## src/rtl/int_ctrl.sv

```systemverilog
// -----------------------------------------------------------------------------
// int_ctrl -- four-source vectored interrupt controller
//
// The controller latches rising edges on four request lines into a pending
// register. It arbitrates the enabled pending requests with fixed priority,
// where the lowest index wins. The winner is announced to the CPU for exactly
// one cycle: the current PC is pushed and the PC is loaded with the handler
// vector. The controller then waits in service until the control unit
// signals return-from-interrupt. Handlers do not nest. Requests that arrive
// while a handler runs only accumulate in the pending register.
//
// Parameters
//   VEC_BASE    program address of the source 0 handler
//   VEC_STRIDE  address spacing between consecutive source handlers
//
// Ports
//   clk         clock; all state changes on its rising edge
//   reset       asynchronous active-high reset
//   irq         interrupt request lines; bit 0 has the highest priority
//   we_mask     write strobe for the mask register
//   mask_in     new mask value; bit i = 1 enables source i
//   reti        return-from-interrupt strobe, one cycle wide
//   oflow       return-address stack overflow; blocks new interrupts
//   interrupt   pushes the current PC on the return-address stack
//   s_vec       selects vector into the PC next-address mux
//   vector      handler address for active_id
//   in_service  high while a handler is being entered or is executing
//   active_id   index of the source being serviced or last serviced
//   pending     pending-request register
//   mask        current mask register
// -----------------------------------------------------------------------------
module int_ctrl #(
   parameter logic [9:0] VEC_BASE   = 10'd1000,
   parameter logic [9:0] VEC_STRIDE = 10'd4
) (
   input  logic       clk,
   input  logic       reset,
   input  logic [3:0] irq,
   input  logic       we_mask,
   input  logic [3:0] mask_in,
   input  logic       reti,
   input  logic       oflow,
   output logic       interrupt,
   output logic       s_vec,
   output logic [9:0] vector,
   output logic       in_service,
   output logic [1:0] active_id,
   output logic [3:0] pending,
   output logic [3:0] mask
);

   typedef enum logic [1:0] {
      IDLE    = 2'd0,
      TAKE    = 2'd1,
      SERVICE = 2'd2
   } state_t;

   state_t     state_reg, state_next;
   logic [3:0] irq_prev_reg;
   logic [3:0] pending_reg, pending_next;
   logic [3:0] mask_reg, mask_next;
   logic [1:0] active_id_reg, active_id_next;

   logic [3:0] irq_edge;      // one-cycle rising-edge pulses
   logic [3:0] eligible;      // pending and enabled
   logic [1:0] sel_id;        // lowest-index eligible source
   logic       take_start;    // IDLE -> TAKE at this edge
   logic [3:0] take_onehot;   // pending bit being consumed by this take

   // Arbitration always sees the mask as it stands now. A mask write in this
   // cycle only affects arbitration from the next cycle onwards.
   assign eligible = pending_reg & mask_reg;

   always_comb begin
      sel_id = 2'd0;
      casez (eligible)
         4'b???1: sel_id = 2'd0;
         4'b??10: sel_id = 2'd1;
         4'b?100: sel_id = 2'd2;
         4'b1000: sel_id = 2'd3;
         default: sel_id = 2'd0;
      endcase
   end

   // Per-source edge detection and pending update. A new edge wins over the
   // clear of the bit being taken. A request that re-arrives exactly as it is
   // accepted is therefore not lost.
   generate
      for (genvar gi = 0; gi < 4; gi++) begin : g_src
         assign irq_edge[gi]     = irq[gi] & ~irq_prev_reg[gi];
         assign take_onehot[gi]  = take_start & (sel_id == 2'(gi));
         assign pending_next[gi] = irq_edge[gi] | (pending_reg[gi] & ~take_onehot[gi]);
      end
   endgenerate

   // Next-state logic and state-decoded outputs.
   always_comb begin
      state_next = state_reg;
      take_start = 1'b0;
      interrupt  = 1'b0;
      s_vec      = 1'b0;
      in_service = 1'b0;
      unique case (state_reg)
         IDLE: begin
            // A full return-address stack blocks entry. The request stays
            // pending until the stack has room again.
            if ((|eligible) && !oflow) begin
               state_next = TAKE;
               take_start = 1'b1;
            end
         end
         TAKE: begin
            interrupt  = 1'b1;
            s_vec      = 1'b1;
            in_service = 1'b1;
            state_next = SERVICE;
         end
         SERVICE: begin
            in_service = 1'b1;
            if (reti) begin
               state_next = IDLE;
            end
         end
         default: begin
            state_next = IDLE;
         end
      endcase
   end

   assign mask_next      = we_mask ? mask_in : mask_reg;
   assign active_id_next = take_start ? sel_id : active_id_reg;

   always_ff @(posedge clk or posedge reset) begin
      if (reset) begin
         state_reg     <= IDLE;
         irq_prev_reg  <= 4'd0;
         pending_reg   <= 4'd0;
         mask_reg      <= 4'd0;
         active_id_reg <= 2'd0;
      end else begin
         state_reg     <= state_next;
         irq_prev_reg  <= irq;
         pending_reg   <= pending_next;
         mask_reg      <= mask_next;
         active_id_reg <= active_id_next;
      end
   end

   // The vector always follows active_id. The arithmetic is 10 bits wide, so
   // addresses past the top of program memory wrap around.
   assign vector    = VEC_BASE + 10'(active_id_reg) * VEC_STRIDE;
   assign active_id = active_id_reg;
   assign pending   = pending_reg;
   assign mask      = mask_reg;

endmodule

```

## config.mk

```make
export PLATFORM = asap7
export DESIGN_NAME = int_ctrl
export DESIGN_NICKNAME = d
export VERILOG_FILES = /design/src/rtl/int_ctrl.sv
export SDC_FILE = /design/constraint.sdc
export NUM_CORES = 1
export LEC_CHECK = 0
export ABC_AREA = 0
export BUFFER_PORTS_ARGS = -buffer_cell BUFx2_ASAP7_75t_R
export CORE_MARGIN = 1
export CORE_UTILIZATION = 44
export CORNER = TC
export CTS_CLUSTER_SIZE = 10
export DETAILED_ROUTE_END_ITERATION = 8
export PLACE_DENSITY = 0.76
export SLEW_MARGIN = 20
export SYNTH_ARGS = -nofsm -noshare
export SYNTH_HDL_FRONTEND = slang
export SYNTH_SLANG_ARGS = --single-unit
```

## constraint.sdc

```tcl
# times in ps, capacitances in fF
create_clock -name clk -period 161 [get_ports clk]
set_clock_uncertainty 10 [all_clocks]
set_input_delay 24.15 -clock clk [delete_from_list [all_inputs] [get_ports clk]]
set_output_delay 24.15 -clock clk [all_outputs]
set_load 10 [all_outputs]
```

==> results of run 1 <==
==> what timing repair did <==
action	in CTS	in global routing
setup endpoints to repair	24	25
setup buffers	16	3
endpoints found under the hold margin	29	2
hold buffers	14	1
pin swaps	8	4
resized for setup	50	2
==> routing by layer <==
metal | vias up | global-route usage | share of wire
M7 | - | 0 | 0
M6 | 0 | 0 | 0
M5 | 0 | 0.0448 | 0.067
M4 | 17 | 0.0339 | 0.11
M3 | 46 | 0.150 | 0.52
M2 | 503 | 0.111 | 0.31
M1 | 393 | - | -
==> through the flow <==
step,cells,hold slack (ps),TNS (ps),util
5_1_grt,200,0.502,-1042,0.815
3_3_place_gp,164,20.9,-338,0.643
2_1_floorplan,102,3.77,-291,-
6_report,200,3.92,-873,0.815
3_5_place_dp,164,21.0,-377,0.643
4_1_cts,197,1.56,-852,0.802
==> layout make-up <==
type	instances	area, sq um	area share
clock buffers	3	0.219	0.0109
inverters	17	0.991	0.0493
multi-input cells	35	3.99	0.199
flip-flops and latches	16	6.07	0.302
well taps	36	1.05	0.0522
tie cells	23	1.01	0.0500
repair buffers	70	6.78	0.337
==> worst reg2reg max path, delay by kind of cell (launching register included) <==
kind                   cells  stage delay (ps)
AO/OA/AOI/OAI              1               26
buffers and inverters      1               29
flip-flops                 1               71
AND/OR/NAND/NOR            2               61
==> path summary, 6_finish.rpt <==
| kind | start | endpoint | slack [ps] | cells past startpoint |
|---|---|---|---|---|
| max | state_reg[1] | in_service | -56 | 2 |
| min | irq[1] | irq_prev_reg[1] | 4 | 3 |
| max reg2reg | state_reg[1] | pending[2] | -41 | 4 |
| min reg2reg | irq_prev_reg[0] | pending[0] | 52 | 1 |
| max in group asynchronous | reset | irq_prev_reg[3] | 98 | 3 |
| min in group asynchronous | reset | pending[0] | 13 | 3 |
==> cells by family (layout without fill, tap and decap cells) <==
| logic type | Yosys count | in the layout | share of synthesized area |
|---|---|---|---|
| xor gates and xnor gates | 1 | 1 | 0.0139 |
| buffers and inverters | 28 | 90 | 0.134 |
| and+or+nand+nor | 16 | 16 | 0.132 |
| DFF | 16 | 16 | 0.524 |
| other | 2 | 23 | 0.00756 |
| AOI/OAI and AO/OA | 18 | 18 | 0.189 |
==> power by group through the flow <==
stage | sequential, W | clock [W] | combinational [W]
2_1_floorplan | 0.000194 | 0 | 0.000297
3_3_place_gp | 0.000179 | 0 | 0.000358
3_5_place_dp | 0.000180 | 0 | 0.000362
4_1_cts | 0.000164 | 0.0000537 | 0.000497
5_1_grt | 0.000167 | 0.0000586 | 0.000516
6_report | 0.000165 | 0.0000526 | 0.000501
==> cell usage in the layout, fill, tap and decap left out <==
| cell | Yosys | final |
|---|---|---|
| OA21x2 | 6 | 6 |
| AOI211x1 | 1 | 1 |
| NAND2x1 | 4 | 4 |
| BUFx3 | 0 | 25 |
| DFFASRHQNx1 | 16 | 16 |
| BUFx2 | 11 | 30 |
| XOR2x2 | 1 | 1 |
| OR4x1 | 1 | 1 |
| AO22x2 | 2 | 2 |
| NOR2x1 | 3 | 2 |
| AND2x4 | 0 | 1 |
| AO21x1 | 2 | 2 |
| INVx3 | 0 | 7 |
| OAI22x1 | 1 | 1 |
| INVx2 | 0 | 3 |
| BUFx6f | 0 | 18 |
| OAI21x1 | 1 | 1 |
| INVx1 | 17 | 7 |
| OR4x2 | 1 | 1 |
| TIELOx1 | 1 | 2 |
| OR5x1 | 1 | 1 |
| OA211x2 | 1 | 1 |
| OR2x2 | 1 | 1 |
| OR3x1 | 3 | 3 |
| AOI22x1 | 1 | 1 |
| AO22x1 | 2 | 2 |
| TIEHIx1 | 1 | 21 |
| OA22x2 | 1 | 1 |
| NOR2x2 | 0 | 1 |
| NAND2x2 | 1 | 1 |
==> results.py, run 1 <==
metrics = {
    "detailed_routing": {
        "via_per_inst": 4.80,
        "dr.pass1.iters": 2,
        "wl_m4_um": 27,
        "wirelength_um": 255,
        "drt-m2-wl_um": 78,
        "m3_length_um": 132,
        "wl_per_cell_um": 1.28,
        "num_vias": 959,
        "drt_iter0_drc": 6,
        "antenna_left": 0,
        "drc": 0,
    },
    "clocking": {
        "cts_buffers": 3,
        "clk-insertion-delay-late_ps": 43,
        "cts-root-buf": "BUFx2",
        "clk_pin_slew_ps": 26,
        "cts_sinks": 16,
        "tritoncts": "done",
        "h-tree-depth": 1,
        "clockBufferDepth": 2,
    },
    "sta": {
        "slew_violations": 0,
        "hold_violations": 0,
        "period_minus_slack_ps": 217,
        "fmax_ghz": 4.60,
        "setup_viol": 26,
        "fin_crit_sh": 1.35,
        "rsz0062_at_grt": "true",
        "slew_headroom": 0.586,
        "setup_ws_ps": -56.4,
        "tightest_slew_ps": 132,
    },
    "run_status": {
        "outcome": "finished with violations",
        "violations": "setup timing",
    },
    "floorplan": {
        "core-area_sq_um": 24.7,
        "die_y_um": 7.13,
        "dieWidth_um": 7.13,
        "die-area_sq_um": 50.8,
        "ios": 36,
        "rows": 18,
        "initial_core_util": 0.469,
    },
    "power_and_ir_drop": {
        "p_comb_frac": 0.697,
        "p_int_w": 0.000378,
        "fin_total_pwr_w": 0.000719,
        "pwr-share-clk": 0.073,
        "vdd_drop_max_mv": 16.8,
        "power.leakage_nw": 16.5,
        "power_switching_w": 0.000341,
        "p_per_area_nw_per_um2": 35700,
        "sequentialPowerShare": 0.230,
        "switching_share": 0.474,
    },
    "global_routing": {
        "grt_use_total": 0.0695,
        "grt_max_degree": 17,
        "grt_pass1_wl_um": 435,
        "grt_overflow": 0,
        "first_global_vias": 1033,
    },
    "synthesis": {
        "yosysMostFrequentCell": "INVx1",
        "ys_seq_area_frac": 0.524,
        "yosysWarningCount": 1,
        "synth_commonest_cells": "INVx1, DFFASRHQNx1, BUFx2, OA21x2, NAND2x1",
        "yosys.area.top_type": "DFFASRHQNx1",
        "ys_async_sr_fraction": 1.00,
        "netlist.area_leader.share": 0.524,
        "ys_types": 25,
        "ys_top_cells_by_area": "DFFASRHQNx1, BUFx2, INVx1, OA21x2, NAND2x1",
        "syn-cell-area_sq_um": 11.6,
        "synthFlopType": "DFFASRHQNx1",
        "avgSynthCellArea_sq_um": 0.143,
        "ys_seq_elements": 16,
        "synthCells": 81,
    },
    "setup_path": {
        "critPathTopFamily": "flip-flops",
        "cp_slowest_stage_delay_ps": 74,
        "path_cells": "XOR2x2, BUFx6f",
        "cp.required_ps": 127,
        "cp-start-kind": "flip-flop",
        "cp_slowest_cell": "DFFASRHQNx1",
        "criticalPathCategory": "flip-flop to output port",
        "cp_num_buf_inv": 1,
        "cp.arrival_ps": 183,
        "crit_path_max_fanout": 3,
        "critPathCaptureType": "output port",
    },
    "layout": {
        "layout-drive-gt1-share": 0.604,
        "design_area_sq_um": 20.1,
        "nets": 179,
        "diodes": 0,
        "fill_cells": 121,
        "area_growth_pct": 73.7,
    },
    "placement": {
        "place_area_sq_um": 15.9,
        "pre_cts_ws_ps": -35.3,
        "gp_congestion": 0.483,
        "port_buffers": 28,
        "dp_hpwl_um": 186,
    },
    "flow_run": {
        "cap_violations": 0,
    },
    "min_path": {
        "hold_path.class": "input pin to flip-flop",
    },
}
No activity file was read; power rests on OpenSTA's default activity.
==> inputs of run 2 (changes only) <==
==> constraint.sdc (replaced) <==
# times in ps, capacitances in fF
create_clock -name clk -period 161 [get_ports clk]
set_clock_uncertainty 10 [all_clocks]
set_input_delay 8.05 -clock clk [delete_from_list [all_inputs] [get_ports clk]]
set_output_delay 8.05 -clock clk [all_outputs]
set_load 10 [all_outputs]
==> results.py, run 2 (synthesis gave the netlist of run 1 again) <==
metrics = {
    "run_status": {
        "outcome": "finished with violations",
        "violations": "hold timing, setup timing",
    },
    "power_and_ir_drop": {
        "fin_total_pwr_w": 0.000735,
        "power.leakage_nw": 17.2,
        "p_per_area_nw_per_um2": 35500,
        "vdd_drop_max_mv": 20.5,
    },
    "detailed_routing": {
        "wl_per_cell_um": 1.42,
        "drt_iter0_drc": 30,
        "drc": 0,
        "dr.pass1.iters": 4,
        "m3_length_um": 150,
        "drt-m2-wl_um": 95,
        "wl_m4_um": 33,
        "num_vias": 1046,
        "via_per_inst": 5.03,
        "antenna_left": 0,
        "wirelength_um": 295,
        "routed.top_layer": "M5",
    },
    "flow_run": {
        "cap_violations": 0,
    },
    "sta": {
        "slew_violations": 0,
        "finalSetupTns_ps": -688,
        "hold_violations": 12,
        "slew_headroom": 0.579,
        "fin_crit_sh": 1.31,
        "setup_viol": 24,
        "period_minus_slack_ps": 211,
        "rsz0062_at_grt": "true",
        "whs_ps": -2.34,
        "tightest_slew_ps": 135,
        "setup_ws_ps": -50.0,
        "fmax_ghz": 4.74,
    },
    "global_routing": {
        "grt_pass1_wl_um": 497,
        "grt_max_degree": 17,
        "grt_use_total": 0.0782,
        "first_global_vias": 1112,
        "grt_overflow": 0,
    },
    "clocking": {
        "clockBufferDepth": 2,
        "tritoncts": "done",
        "clk-insertion-delay-late_ps": 44,
        "h-tree-depth": 1,
        "clk_pin_slew_ps": 27,
        "cts_sinks": 16,
        "cts_buffers": 3,
        "cts-root-buf": "BUFx2",
    },
    "placement": {
        "gp_congestion": 0.480,
        "dp_hpwl_um": 177,
        "port_buffers": 28,
    },
    "setup_path": {
        "criticalPathCategory": "flip-flop to output port",
        "cp-start-kind": "flip-flop",
        "crit_path_max_fanout": 4,
        "critPathCaptureType": "output port",
        "cp.required_ps": 143,
        "ff2ff_path_depth": 4,
        "cp.arrival_ps": 193,
    },
    "layout": {
        "layout_commonest_cell": "BUFx2",
        "diodes": 0,
        "nets": 187,
        "area_growth_pct": 79.1,
        "fin_util": 0.840,
        "most-common-layout-cells": "BUFx2, BUFx3, TIEHIx1",
        "layout-drive-gt1-share": 0.616,
    },
    "floorplan": {
        "rows": 18,
        "core-area_sq_um": 24.7,
        "dieWidth_um": 7.13,
        "die-area_sq_um": 50.8,
        "ios": 36,
        "initial_core_util": 0.469,
        "die_y_um": 7.13,
    },
    "min_path": {
        "hold_path.class": "input pin to asynchronous set/reset pin",
    },
}
[run 2: cell types whose count changed in the layout (fill, tap and decap cells not counted)]
cell / previous run / this run
INVx2: 3 / 1
INVx3: 7 / 8
BUFx2: 30 / 43
INVx1: 7 / 8
BUFx3: 25 / 22
BUFx6f: 18 / 14
BUFx12f: 0 / 2
[run 2: area by class of cell]
class	instances	area, sq um
Timing Repair Buffer	78	7.41
Inverter	17	0.991
Clock buffer	3	0.219
Fill cell	112	3.94
Sequential cell	16	6.07
Tie cell	23	1.01
Multi-Input combinational cell	35	3.99
Tap cell	36	1.05
[run 2: timing repair]
action / 4_1_cts / 5_1_grt
hold buffers: 29 / 0
pin swaps: 9 / 1
gates resized for setup: 51 / 2
setup endpoints to repair: 24 / 26
hold endpoints to repair: 32 / 0
setup buffers: 11 / 1
[run 2: critical path: stages (launching register included)]
cell,delay (ps)
DFFASRHQNx1,65
BUFx3,27
XOR2x2,35
BUFx6f,23
[run 2: metal layers]
metal,up-vias,GRT usage
M1,409,-
M2,555,0.142
M3,68,0.171
M4,14,0.0273
M5,0,0.0406
M6,0,0
M7,-,0
[run 2: worst paths after layout]
| path | slack (ps) | to | startpoint |
|---|---|---|---|
| setup / recovery | -50 | in_service | state_reg[1] |
| hold / removal | -2 | pending[0] | reset |
| setup reg to reg | -38 | pending[0] | state_reg[0] |
| hold reg to reg | 53 | pending[1] | irq_prev_reg[1] |
| max in group asynchronous | 114 | irq_prev_reg[1] | reset |
| min in group clk | 3 | mask[2] | we_mask |
[run 2: where the power goes]
part           switching [W]   total, W  internal [W]
Clock              0.0000360  0.0000554     0.0000194
Combinational       0.000290   0.000517      0.000227
Sequential         0.0000218   0.000163      0.000141
Total               0.000348   0.000735      0.000388
[run 2: stage by stage]
| stage | setup WS [ps] | area [sq um] | instances |
|---|---|---|---|
| 3_3_place_gp | -26.3 | 16.0 | 166 |
| 6_report | -50.0 | 20.7 | 208 |
| 2_1_floorplan | -43.0 | 13.0 | 102 |
| 3_5_place_dp | -27.2 | 16.0 | 166 |
| 4_1_cts | -48.8 | 20.7 | 209 |
| 5_1_grt | -56.4 | 20.7 | 208 |
==> inputs of run 3 (changes only) <==
- CORE_UTILIZATION: 44 -> 45
- CTS_BUF_LIST: default -> BUFx8_ASAP7_75t_R
- PLACE_DENSITY: 0.76 -> 0.78
==> results.py, run 3 (synthesis gave the netlist of run 1 again) <==
metrics = {
    "sta": {
        "fmax_ghz": 4.81,
        "period_minus_slack_ps": 208,
        "finalSetupTns_ps": -585,
        "hold_violations": 0,
        "slew_violations": 0,
        "fin_crit_sh": 1.29,
        "setup_ws_ps": -46.8,
        "tightest_slew_ps": 135,
        "whs_ps": 0.982,
        "slew_headroom": 0.579,
        "rsz0062_at_grt": "true",
        "setup_viol": 23,
    },
    "floorplan": {
        "ios": 36,
        "die-area_sq_um": 50.0,
        "core-area_sq_um": 24.4,
        "initial_core_util": 0.474,
        "rows": 18,
        "die_y_um": 7.07,
        "dieWidth_um": 7.07,
    },
    "setup_path": {
        "criticalPathCategory": "flip-flop to output port",
        "path_cells": "BUFx3, XOR2x2, BUFx6f",
        "cp.required_ps": 143,
        "cp_num_buf_inv": 2,
        "cp-start-kind": "flip-flop",
        "critPathCaptureType": "output port",
        "cp_slowest_stage_delay_ps": 60,
        "cp_slowest_cell": "DFFASRHQNx1",
        "critPathTopFamily": "flip-flops",
        "cp.arrival_ps": 190,
        "crit_path_max_fanout": 4,
    },
    "layout": {
        "diodes": 0,
        "nets": 189,
        "most-common-layout-cells": "BUFx2, BUFx3, TIEHIx1",
        "final_cell_count_no_fill": 210,
        "area_growth_pct": 84.4,
        "layout-drive-gt1-share": 0.626,
        "layout_commonest_cell": "BUFx2",
    },
    "placement": {
        "pre_cts_ws_ps": -29.3,
        "gp_congestion": 0.474,
        "dp_hpwl_um": 180,
        "port_buffers": 28,
        "dpl.cell_count": 165,
    },
    "power_and_ir_drop": {
        "p_per_area_nw_per_um2": 37500,
        "fin_total_pwr_w": 0.000801,
        "power.leakage_nw": 18.3,
        "vdd_drop_max_mv": 20.7,
    },
    "detailed_routing": {
        "m3_length_um": 163,
        "wl_per_cell_um": 1.45,
        "drt_iter0_drc": 20,
        "num_vias": 1073,
        "via_per_inst": 5.11,
        "wl_m4_um": 36,
        "drc": 0,
        "wirelength_um": 304,
        "dr.pass1.iters": 3,
        "antenna_left": 0,
        "drt-m2-wl_um": 89,
        "routed.top_layer": "M5",
    },
    "run_status": {
        "violations": "setup timing",
        "outcome": "finished with violations",
    },
    "global_routing": {
        "grt_use_total": 0.0786,
        "grt_max_degree": 17,
        "grt_overflow": 0,
        "first_global_vias": 1139,
        "grt_pass1_wl_um": 494,
    },
    "clocking": {
        "clockBufferDepth": 2,
        "clk_pin_slew_ps": 13,
        "clk-insertion-delay-late_ps": 43,
        "tritoncts": "done",
        "cts_sinks": 16,
        "cts_buffers": 3,
        "h-tree-depth": 1,
        "cts-root-buf": "BUFx8",
    },
    "flow_run": {
        "cap_violations": 0,
    },
    "min_path": {
        "hold_path.class": "input pin to asynchronous set/reset pin",
    },
}
[run 3: cell count changes in the layout (fill, tap and decap cells not counted)]
cell	previous run	this run
BUFx3	22	25
NOR2x1	2	1
NOR2x2	1	2
BUFx2	43	38
INVx3	8	7
BUFx6f	14	15
BUFx8	0	3
INVx2	1	2
[run 3: path summary, 6_finish.rpt]
check	startpoint	to	slack, ps	cells past startpoint
setup / recovery	state_reg[1]	in_service	-47	3
hold / removal	reset	pending[0]	1	3
setup reg to reg	state_reg[0]	pending[3]	-41	4
hold reg to reg	irq_prev_reg[1]	pending[1]	53	1
max in group asynchronous	reset	irq_prev_reg[0]	114	3
min in group clk	we_mask	mask[3]	8	3
[run 3: worst reg2reg max path, stage delays in order (launching register included)]
cell	delay (ps)
DFFASRHQNx1	67
BUFx3	28
NAND2x2	17
OR5x1	48
AO22x2	27
[run 3: where the power goes]
part / total (W) / switching [W] / internal (W)
logic: 0.000535 / 0.000296 / 0.000239
clock network: 0.000102 / 0.0000384 / 0.0000634
registers: 0.000165 / 0.0000220 / 0.000143
[run 3: cell type report]
type / instances / area (sq um)
clock buffers: 3 / 0.525
well taps: 36 / 1.05
flip-flops and latches: 16 / 6.07
tie cells: 23 / 1.01
multi-input cells: 35 / 4.05
inverters: 17 / 0.977
repair buffers: 80 / 7.67
fillers: 103 / 3.06
[run 3: through the flow]
stage / instance area [sq um] / utilization
after floorplan: 13.0 / -
after global placement: 15.9 / 0.653
after detailed placement: 15.9 / 0.653
after CTS: 20.7 / 0.848
after global routing: 21.3 / 0.875
final: 21.3 / 0.875
[run 3: routing by layer]
layer	vias to the layer above	global-route usage
M4	15	0.0334
M5	0	0.0358
M3	77	0.179
M2	568	0.134
M1	413	-
M7	-	0
M6	0	0
[run 3: repair_timing]
item,4_1_cts,5_1_grt
gates resized for setup,51,2
hold buffers,27,0
setup buffers,11,6
endpoints found under the setup margin,24,25
pin swaps,10,5
hold endpoints to repair,32,0
